File: src/rtl/axi_arb_pkg.sv
// Shared types and constants for the instruction-side AXI read arbiter.
package axi_arb_pkg;

    typedef enum logic [1:0] {
        IDLE = 2'd0,
        ADDR = 2'd1,
        DATA = 2'd2
    } arb_state_e;

    localparam logic OWN_FETCH = 1'b0;
    localparam logic OWN_LOAD  = 1'b1;

    localparam logic [1:0] AXI_BURST_FIXED = 2'b00;
    localparam logic [1:0] AXI_BURST_INCR  = 2'b01;
    localparam logic [1:0] AXI_BURST_WRAP  = 2'b10;

    localparam logic [2:0] AXI_SIZE_1B = 3'd0;
    localparam logic [2:0] AXI_SIZE_2B = 3'd1;
    localparam logic [2:0] AXI_SIZE_4B = 3'd2;
    localparam logic [2:0] AXI_SIZE_8B = 3'd3;

endpackage

File: src/rtl/arb_pick.sv
// Two-way request picker. req[0] = fetch, req[1] = load.
// ARB_ROUND_ROBIN_EN defined: simultaneous requests go to the side not granted last.
// ARB_ROUND_ROBIN_EN undefined: fixed priority, load over fetch.
module arb_pick
    import axi_arb_pkg::*;
(
    input  logic [1:0] req,
    input  logic       last_grant,
    output logic [1:0] grant
);

`ifndef ARB_ROUND_ROBIN_EN
    // Fixed priority ignores history; keep the input visibly consumed.
    logic unused_last_grant_s;
    assign unused_last_grant_s = last_grant;
`endif

    // One-hot grant selection under the configured policy
    always_comb begin
        grant = 2'b00;
`ifdef ARB_ROUND_ROBIN_EN
        if (req == 2'b11) begin
            if (last_grant == OWN_FETCH) begin
                grant = 2'b10;
            end else begin
                grant = 2'b01;
            end
        end else begin
            grant = req;
        end
`else
        if (req[1]) begin
            grant = 2'b10;
        end else if (req[0]) begin
            grant = 2'b01;
        end else begin
            grant = 2'b00;
        end
`endif
    end

endmodule

File: src/rtl/axi_rd_arbiter.sv
// Shares one AXI read port between instruction fetch (requester 0) and the
// load unit (requester 1). One transaction at a time; fetch data still in
// flight when a redirect arrives is consumed from memory and dropped.
// Arbitration policy selected by macro ARB_ROUND_ROBIN_EN (see arb_pick).
module axi_rd_arbiter
    import axi_arb_pkg::*;
#(
    parameter int ADDR_W = 32,
    parameter int DATA_W = 64
) (
    input  logic              clk,
    input  logic              rst_n,
    // fetch requester
    input  logic              f_arvalid,
    output logic              f_arready,
    input  logic [ADDR_W-1:0] f_araddr,
    input  logic [7:0]        f_arlen,
    input  logic [2:0]        f_arsize,
    input  logic [1:0]        f_arburst,
    output logic              f_rvalid,
    input  logic              f_rready,
    output logic [DATA_W-1:0] f_rdata,
    output logic              f_rlast,
    // load requester
    input  logic              l_arvalid,
    output logic              l_arready,
    input  logic [ADDR_W-1:0] l_araddr,
    input  logic [7:0]        l_arlen,
    input  logic [2:0]        l_arsize,
    input  logic [1:0]        l_arburst,
    output logic              l_rvalid,
    input  logic              l_rready,
    output logic [DATA_W-1:0] l_rdata,
    output logic              l_rlast,
    // redirect
    input  logic              flush,
    // memory side
    output logic              m_arvalid,
    input  logic              m_arready,
    output logic [ADDR_W-1:0] m_araddr,
    output logic [7:0]        m_arlen,
    output logic [2:0]        m_arsize,
    output logic [1:0]        m_arburst,
    input  logic              m_rvalid,
    output logic              m_rready,
    input  logic [DATA_W-1:0] m_rdata,
    input  logic              m_rlast,
    // status
    output logic              owner,
    output logic              busy,
    output logic              len_err
);

    arb_state_e        state_r;
    arb_state_e        next_state_s;
    logic              owner_r;
    logic              last_grant_r;
    logic              discard_r;
    logic              len_err_r;
    logic [7:0]        beat_cnt_r;
    logic [ADDR_W-1:0] ar_addr_r;
    logic [7:0]        ar_len_r;
    logic [2:0]        ar_size_r;
    logic [1:0]        ar_burst_r;

    logic [1:0]        req_s;
    logic [1:0]        grant_s;
    logic              grant_any_s;
    logic              drop_s;
    logic              m_rready_s;
    logic              beat_s;

    // A fetch is never granted while a redirect is being signalled.
    assign req_s       = {l_arvalid, f_arvalid & ~flush};
    assign grant_any_s = (state_r == IDLE) && (grant_s != 2'b00);

    arb_pick u_pick (
        .req        (req_s),
        .last_grant (last_grant_r),
        .grant      (grant_s)
    );

    // A redirect in the same cycle as a fetch beat already drops that beat.
    assign drop_s = (owner_r == OWN_FETCH) && (discard_r || flush);
    assign beat_s = (state_r == DATA) && m_rvalid && m_rready_s;

    assign m_arvalid = (state_r == ADDR);
    assign m_araddr  = ar_addr_r;
    assign m_arlen   = ar_len_r;
    assign m_arsize  = ar_size_r;
    assign m_arburst = ar_burst_r;
    assign m_rready  = m_rready_s;
    assign owner     = owner_r;
    assign busy      = (state_r != IDLE);
    assign len_err   = len_err_r;

    // Next-state, grant handshake and R-channel routing
    always_comb begin
        next_state_s = state_r;
        f_arready    = 1'b0;
        l_arready    = 1'b0;
        m_rready_s   = 1'b0;
        f_rvalid     = 1'b0;
        l_rvalid     = 1'b0;
        case (state_r)
            IDLE: begin
                if (rst_n) begin
                    f_arready = grant_s[0];
                    l_arready = grant_s[1];
                    if (grant_s != 2'b00) begin
                        next_state_s = ADDR;
                    end else begin
                        next_state_s = IDLE;
                    end
                end else begin
                    next_state_s = IDLE;
                end
            end
            ADDR: begin
                if (m_arready) begin
                    next_state_s = DATA;
                end else begin
                    next_state_s = ADDR;
                end
            end
            DATA: begin
                if (drop_s) begin
                    m_rready_s = 1'b1;
                end else if (owner_r == OWN_LOAD) begin
                    m_rready_s = l_rready;
                    l_rvalid   = m_rvalid;
                end else begin
                    m_rready_s = f_rready;
                    f_rvalid   = m_rvalid;
                end
                if (m_rvalid && m_rready_s && m_rlast) begin
                    next_state_s = IDLE;
                end else begin
                    next_state_s = DATA;
                end
            end
            default: begin
                next_state_s = IDLE;
            end
        endcase
    end

    // Read payload goes only to the side currently presenting a valid beat
    always_comb begin
        f_rdata = {DATA_W{1'b0}};
        l_rdata = {DATA_W{1'b0}};
        f_rlast = 1'b0;
        l_rlast = 1'b0;
        if (f_rvalid) begin
            f_rdata = m_rdata;
            f_rlast = m_rlast;
        end else begin
            f_rlast = 1'b0;
        end
        if (l_rvalid) begin
            l_rdata = m_rdata;
            l_rlast = m_rlast;
        end else begin
            l_rlast = 1'b0;
        end
    end

    // FSM state register
    always_ff @(posedge clk or negedge rst_n) begin
        if (!rst_n) begin
            state_r <= IDLE;
        end else begin
            state_r <= next_state_s;
        end
    end

    // Latch the granted request's payload and ownership
    always_ff @(posedge clk or negedge rst_n) begin
        if (!rst_n) begin
            owner_r      <= OWN_FETCH;
            last_grant_r <= OWN_FETCH;
            ar_addr_r    <= {ADDR_W{1'b0}};
            ar_len_r     <= 8'd0;
            ar_size_r    <= 3'd0;
            ar_burst_r   <= 2'd0;
        end else if (grant_any_s) begin
            owner_r      <= grant_s[1];
            last_grant_r <= grant_s[1];
            if (grant_s[1]) begin
                ar_addr_r  <= l_araddr;
                ar_len_r   <= l_arlen;
                ar_size_r  <= l_arsize;
                ar_burst_r <= l_arburst;
            end else begin
                ar_addr_r  <= f_araddr;
                ar_len_r   <= f_arlen;
                ar_size_r  <= f_arsize;
                ar_burst_r <= f_arburst;
            end
        end else begin
            owner_r <= owner_r;
        end
    end

    // Beat counter and sticky burst-length error
    always_ff @(posedge clk or negedge rst_n) begin
        if (!rst_n) begin
            beat_cnt_r <= 8'd0;
            len_err_r  <= 1'b0;
        end else if (grant_any_s) begin
            beat_cnt_r <= 8'd0;
        end else if (beat_s) begin
            beat_cnt_r <= beat_cnt_r + 8'd1;
            if (m_rlast && (beat_cnt_r != ar_len_r)) begin
                len_err_r <= 1'b1;
            end else if (!m_rlast && (beat_cnt_r > ar_len_r)) begin
                len_err_r <= 1'b1;
            end else begin
                len_err_r <= len_err_r;
            end
        end else begin
            beat_cnt_r <= beat_cnt_r;
        end
    end

    // Discard flag: a redirect kills the outstanding fetch until it drains
    always_ff @(posedge clk or negedge rst_n) begin
        if (!rst_n) begin
            discard_r <= 1'b0;
        end else if (state_r == IDLE || next_state_s == IDLE) begin
            discard_r <= 1'b0;
        end else if (flush && (owner_r == OWN_FETCH)) begin
            discard_r <= 1'b1;
        end else begin
            discard_r <= discard_r;
        end
    end

endmodule

File: config.mk
export PLATFORM = ihp-sg13g2
export DESIGN_NAME = axi_rd_arbiter
export DESIGN_NICKNAME = d
export VERILOG_FILES = /design/src/rtl/axi_arb_pkg.sv /design/src/rtl/arb_pick.sv /design/src/rtl/axi_rd_arbiter.sv
export SDC_FILE = /design/constraint.sdc
export NUM_CORES = 1
export LEC_CHECK = 0
export BUFFER_PORTS_ARGS = -buffer_cell sg13g2_buf_2
export CAP_MARGIN = 20
export CORE_UTILIZATION = 25
export CTS_CLUSTER_SIZE = 6
export DETAILED_ROUTE_END_ITERATION = 10
export PLACE_DENSITY = 0.49
export SYNTH_ARGS = -nofsm -noshare
export SYNTH_HDL_FRONTEND = slang
export SYNTH_SLANG_ARGS = --single-unit
export TNS_END_PERCENT = 10
File: constraint.sdc
create_clock -name clk -period 1.4 [get_ports clk]
set_input_delay 0.28 -clock clk [delete_from_list [all_inputs] [get_ports clk]]
set_output_delay 0.28 -clock clk [all_outputs]
set_load 0.03 [all_outputs]
# Yosys cells after proc, flatten, opt, wreduce, memory -nomap -nowiden
# Index checks and enable logic that the tools add are counted.
[totals]
out_inout_bits = 184
ff_bits = 58
wordCells = 73
input_bits = 164
[op_classes]
reduce_logical = 20
n_bitwise = 4
addsub = 1
n_mux = 35
n_eq_ne = 3
order_cmp = 1
[ops]
columns = ["cell", "n"]
rows = [
  ["64-bit 2-to-1 mux", 2],
  ["32-bit 2-to-1 mux", 1],
  ["8-bit 2-to-1 mux", 3],
  ["1-bit 2-to-1 mux", 22],
  ["2-bit 2-to-1 mux", 5],
  ["2-bit nonzero test", 5],
  ["1-bit logical AND", 9],
  ["8-bit by 1-bit adder with 8-bit output (second input constant)", 1],
  ["8-bit greater-than comparator", 1],
  ["8-bit inequality test", 1],
  ["2-bit case mux with 3 select lines", 1],
  ["2-bit logical NOT", 2],
  ["3-bit 2-to-1 mux", 1],
  ["1-bit inverter", 3],
  ["3-bit AND reduction", 1],
  ["2-bit by 1-bit == test with 1-bit output (second input constant)", 1],
  ["2-bit == test (second input constant)", 1],
  ["1-bit logical OR", 2],
  ["1-bit bitwise AND", 1],
  ["1-bit logical NOT", 1],
]

# Depth between registers and ports, before layout
[logic_depth]
ltp_word = 11
mapped_depth = 7
depth_no_buf = 5

# Modules after synthesis
# Synthesis repeated with hierarchy kept, for this count alone.
[unflattened]
hier_cells = 502
area_unflattened_um2 = 6833.0
[by_module_without_submodules]
columns = ["mod", "seq_area_each_um2", "cells_each", "n_inst", "area_each_um2"]
rows = [
  ["axi_rd_arbiter", 2841.4, 500, 1, 6813.0],
  ["arb_pick", 0.0, 2, 1, 20.0],
]

# Least setup slack after synthesis
# No wires, ideal clock.
[synth_timing]
path_kind = "input to output"
from = "input port m_rvalid"
to = "output port f_rdata[54]"
n_path_buf = 1
stages = 4
required_ns = 1.120
t_arrival_ns = 1.010
setup_slack_ns = 0.110
cell_sequence = "nand3b_1 nor4_2 buf_1 and2_1"
[synth_between]
elab_chain_len = 4
[synth_lines]
columns = ["item", "line_no", "source"]
rows = [
  ["start: declaration", "axi_rd_arbiter.sv:44", "input logic m_rvalid,"],
  ["1-bit 2-to-1 mux", "axi_rd_arbiter.sv:129", "end else if (owner_r == OWN_LOAD) begin"],
  ["1-bit 2-to-1 mux", "axi_rd_arbiter.sv:127", "if (drop_s) begin"],
  ["1-bit 2-to-1 mux", "axi_rd_arbiter.sv:105", "case (state_r)"],
  ["via f_rvalid", "axi_rd_arbiter.sv:20", "output logic f_rvalid,"],
  ["64-bit 2-to-1 mux", "axi_rd_arbiter.sv:154", "if (f_rvalid) begin"],
  ["end: declaration", "axi_rd_arbiter.sv:22", "output logic [DATA_W-1:0] f_rdata,"],
]
# The timed path passes the listed nets, and every way through them passes these cells.

# Worst setup path in the final report
[layout_timing]
from = "register state_r[0]"
to = "output port f_rdata[28]"
[layout_between]
elab_chain_len = 3
[layout_lines]
columns = ["item", "line_no", "source"]
rows = [
  ["start: declaration", "axi_rd_arbiter.sv:54", "arb_state_e state_r;"],
  ["start signal: assignment", "axi_rd_arbiter.sv:173", "state_r <= next_state_s;"],
  ["2-bit == test", "axi_rd_arbiter.sv:105", ""],
  ["1-bit 2-to-1 mux", "axi_rd_arbiter.sv:105", ""],
  ["64-bit 2-to-1 mux", "axi_rd_arbiter.sv:154", ""],
]
# No other way between the ends.

==> run_results.csv <==
group,metric,value,unit
status,status,"finished with violations",
status,violations,"max-fanout violations, negative setup slack",
synth,syn-num-nets,663,
final_layout,final_cell_mix,"255 x buf_2, 159 x and2_1, 123 x buf_8",
routing,first_pass_iters,4,
timing,finClkSkew,0.0101,ns
clocking,clkSinkCount,58,
critical_path,critPathBufInv,5,
critical_path,cp_data_arrival_time,1.29,ns
synth,syn_inst,499,
final_layout,drive_gt1_frac,0.470,
routing,drc_errors,0,
critical_path,critPathKind,"reg2out",
critical_path,critPathTopFamily,"buffers and inverters",
min_path,hold_depth,2,
routing,dr_wl_metal3,14.7,mm
synth,synth_compound_gate_area_share,0.141,
power_and_ir_drop,power.density,728,nW/um^2
critical_path,crit_top_cell,"buf_8",
timing,min_period,1.57,ns
timing,setup-violations-final,129,
synth,synth_seq_cells,58,
synth,yosysWarnings,1,
synth,yosys.area_share.simple,0.363,
critical_path,crit_path_top_delay_cell,"dfrbpq_1",
timing,fanout_violations,1,
routing,num_vias,4861,
timing,finalMaxSlewViolations,0,
final_layout,area_growth,93.2,%
synth,avgSynthCellArea,13.6,um^2
routing,metal4_length,861,um
floorplanning,rows,43,
routing,ant_nets,0,
critical_path,critical_path.startpoint_type,"flop",
critical_path,path_cells,"nand3b_1 -> nor4_2 -> buf_2 -> buf_8 -> buf_8 -> buf_2 -> and2_1 -> buf_8",
synth,synth_comb_area_leader,"simple AND/OR/NAND/NOR gates",
grt,grt_pass1_wl,38.3,mm
power_and_ir_drop,leakagePower,1020,nW
routing,drt-metal2-wl,14.4,mm
min_path,hold_class,"in2reg",
power_and_ir_drop,max-vdd-ir-drop,7.64,mV
clocking,cts_tree,"done",
floorplanning,start_util,0.254,
floorplanning,top_level_ports,348,
floorplanning,die_h,200,um
flow_run,cap_violations,0,
clocking,clk_latency,0.29,ns
final_layout,layout_commonest_cell,"buf_2",
floorplanning,die-area,40000,um^2
grt,grt_pass1_vias,4924,
timing,finalCritPeriodShare,1.12,
critical_path,crit_fanout,8,
routing,routedWlPerCell,32.5,um
timing,worstMarginPinSlew,0.234,ns
final_layout,nets,1080,
floorplanning,die_w,200,um
power_and_ir_drop,power,9.57,mW
synth,ys_types,27,
routing,drt_wl_total,29.9,mm
synth,synth_xor_area_frac,0.0213,
timing,rsz0062_at_grt,"yes",
timing,slew-limit-headroom,0.907,
placed_design,hpwlAfterDp,23.0,mm
clocking,cts_made_buffers,17,
clocking,cts-root-buf,"buf_8",
critical_path,cp-end-kind,"primary output",
timing,max_freq,638,MHz
final_layout,n_antenna_cell,0,
final_layout,fin_cells,920,
floorplanning,nWellTaps,0,
timing,hold_viol,0,
critical_path,path_depth,8,
critical_path,cpPeakStageDelay,0.17,ns
synth,ys_seq_area_frac,0.417,
grt,antenna_found_initial,0,
grt,grtUsageTotal,0.0865,
synth,synth_mux_area_frac,0.00266,
placed_design,portBuffers,347,
synth,syn_area,6810,um^2
routing,drt_iter0_markers,301,
clocking,clockBufferDepth,2,
placed_design,place_inst,889,
clocking,htreeDepth,4,
grt,grt_max_degree,17,
critical_path,cp_data_required_time,1.12,ns
clocking,path_clk_slew,0.03,ns
placed_design,pre_cts_ws,-0.102,ns
routing,drt-vias-per-instance,5.28,
critical_path,worstRegToRegCells,8,
grt,gr-total-overflow,0,
timing,fin_ws,-0.168,ns
placed_design,place_congestion,0.601,
floorplanning,core_area,26800,um^2
-- cell usage after synthesis --
cell type,n,area [um^2]
and3_1,2,25.4
nor4_1,1,10.9
and4_1,4,58.1
xnor2_1,3,43.5
a21oi_1,93,844
mux2_1,1,18.1
nor4_2,1,21.8
nor2b_1,5,45.4
nand3_1,3,27.2
nor2_1,54,392
nor3_1,4,36.3
a221oi_1,1,14.5
buf_2,18,163
o21ai_1,11,99.8
dfrbpq_1,58,2840
and2_1,175,1590
nand3b_1,1,12.7
nand2_1,12,87.1
inv_1,9,49.0
nand2b_1,9,81.6
buf_1,16,116
or2_1,2,18.1
nor2_2,2,21.8
xor2_1,7,102
nor3_2,1,16.3
buf_4,3,43.5
nand4_1,3,32.7
-- layout make-up --
class | instances | area [um^2]
Clock buffer | 17 | 749
Clock inverter | 6 | 32.7
Sequential cell | 58 | 2840
Multi-Input combinational cell | 395 | 3650
Timing Repair Buffer | 435 | 5830
Fill cell | 1506 | 13600
Inverter | 9 | 49.0
-- flip-flops by register name (all words and copies together), names as in the netlist --
| name | flops |
|---|---|
| beat_cnt_r | 8 |
| discard_r | 1 |
| m_araddr | 32 |
| m_arsize | 3 |
| m_arburst | 2 |
| m_arlen | 8 |
| len_err | 1 |
| owner | 1 |
| state_r | 2 |
-- per-stage QoR --
stage / hold slack, ns / setup TNS, ns / util / instance area [um^2]
after global placement: 0.294 / -1.88 / 0.391 / 10500
final: 0.145 / -12.38 / 0.491 / 13200
after CTS: 0.131 / -22.72 / 0.449 / 12000
after floorplan: 0.282 / 0 / - / 6810
after global routing: 0.140 / -24.21 / 0.491 / 13200
after detailed placement: 0.295 / -3.92 / 0.391 / 10500
-- where the power goes --
group	internal [mW]	switching, mW	total [mW]
Clock	1.72	0.631	2.35
Combinational	1.64	2.11	3.75
Sequential	3.18	0.292	3.47
Total	6.54	3.03	9.57
-- per-layer routing --
| layer | share of wire | up-vias | track usage |
|---|---|---|---|
| Metal3 | 0.49 | 131 | 0.153 |
| Metal2 | 0.48 | 2229 | 0.194 |
| Metal4 | 0.029 | 0 | 0.00277 |
| Metal1 | - | 2501 | - |
| Metal5 | 0 | - | 0 |
-- worst paths after layout --
kind	start	to	slack (ns)
max in group asynchronous	rst_n	beat_cnt_r[0]	0.59
setup reg to reg	state_r[0]	beat_cnt_r[3]	0.19
hold / removal	m_arready	state_r[0]	0.14
min in group asynchronous	rst_n	state_r[1]	0.24
hold reg to reg	m_araddr[20]	m_araddr[20]	0.30
setup / recovery	state_r[0]	f_rdata[28]	-0.17
-- cells by family (layout without fill, tap and decap cells) --
| group | after synthesis | after routing |
|---|---|---|
| simple gates | 279 | 279 |
| flops | 58 | 58 |
| compound gates | 105 | 105 |
| buf+inv | 46 | 467 |
| mux | 1 | 1 |
| xor+xnor | 10 | 10 |
-- timing repair --
item,4_1_cts,5_1_grt
hold buffers,0,0
resized for setup,104,165
setup buffers,5,3
pin swaps,36,59
setup endpoints to repair,132,148
-- worst register-to-register path: cells and delay by family (launching register included) --
| family | cells | stage delay, ns |
|---|---|---|
| XOR/XNOR | 1 | 0.13 |
| buffers and inverters | 3 | 0.33 |
| flip-flops | 1 | 0.17 |
| AND/OR/NAND/NOR | 4 | 0.46 |
Power figures use the tool's default switching activity.
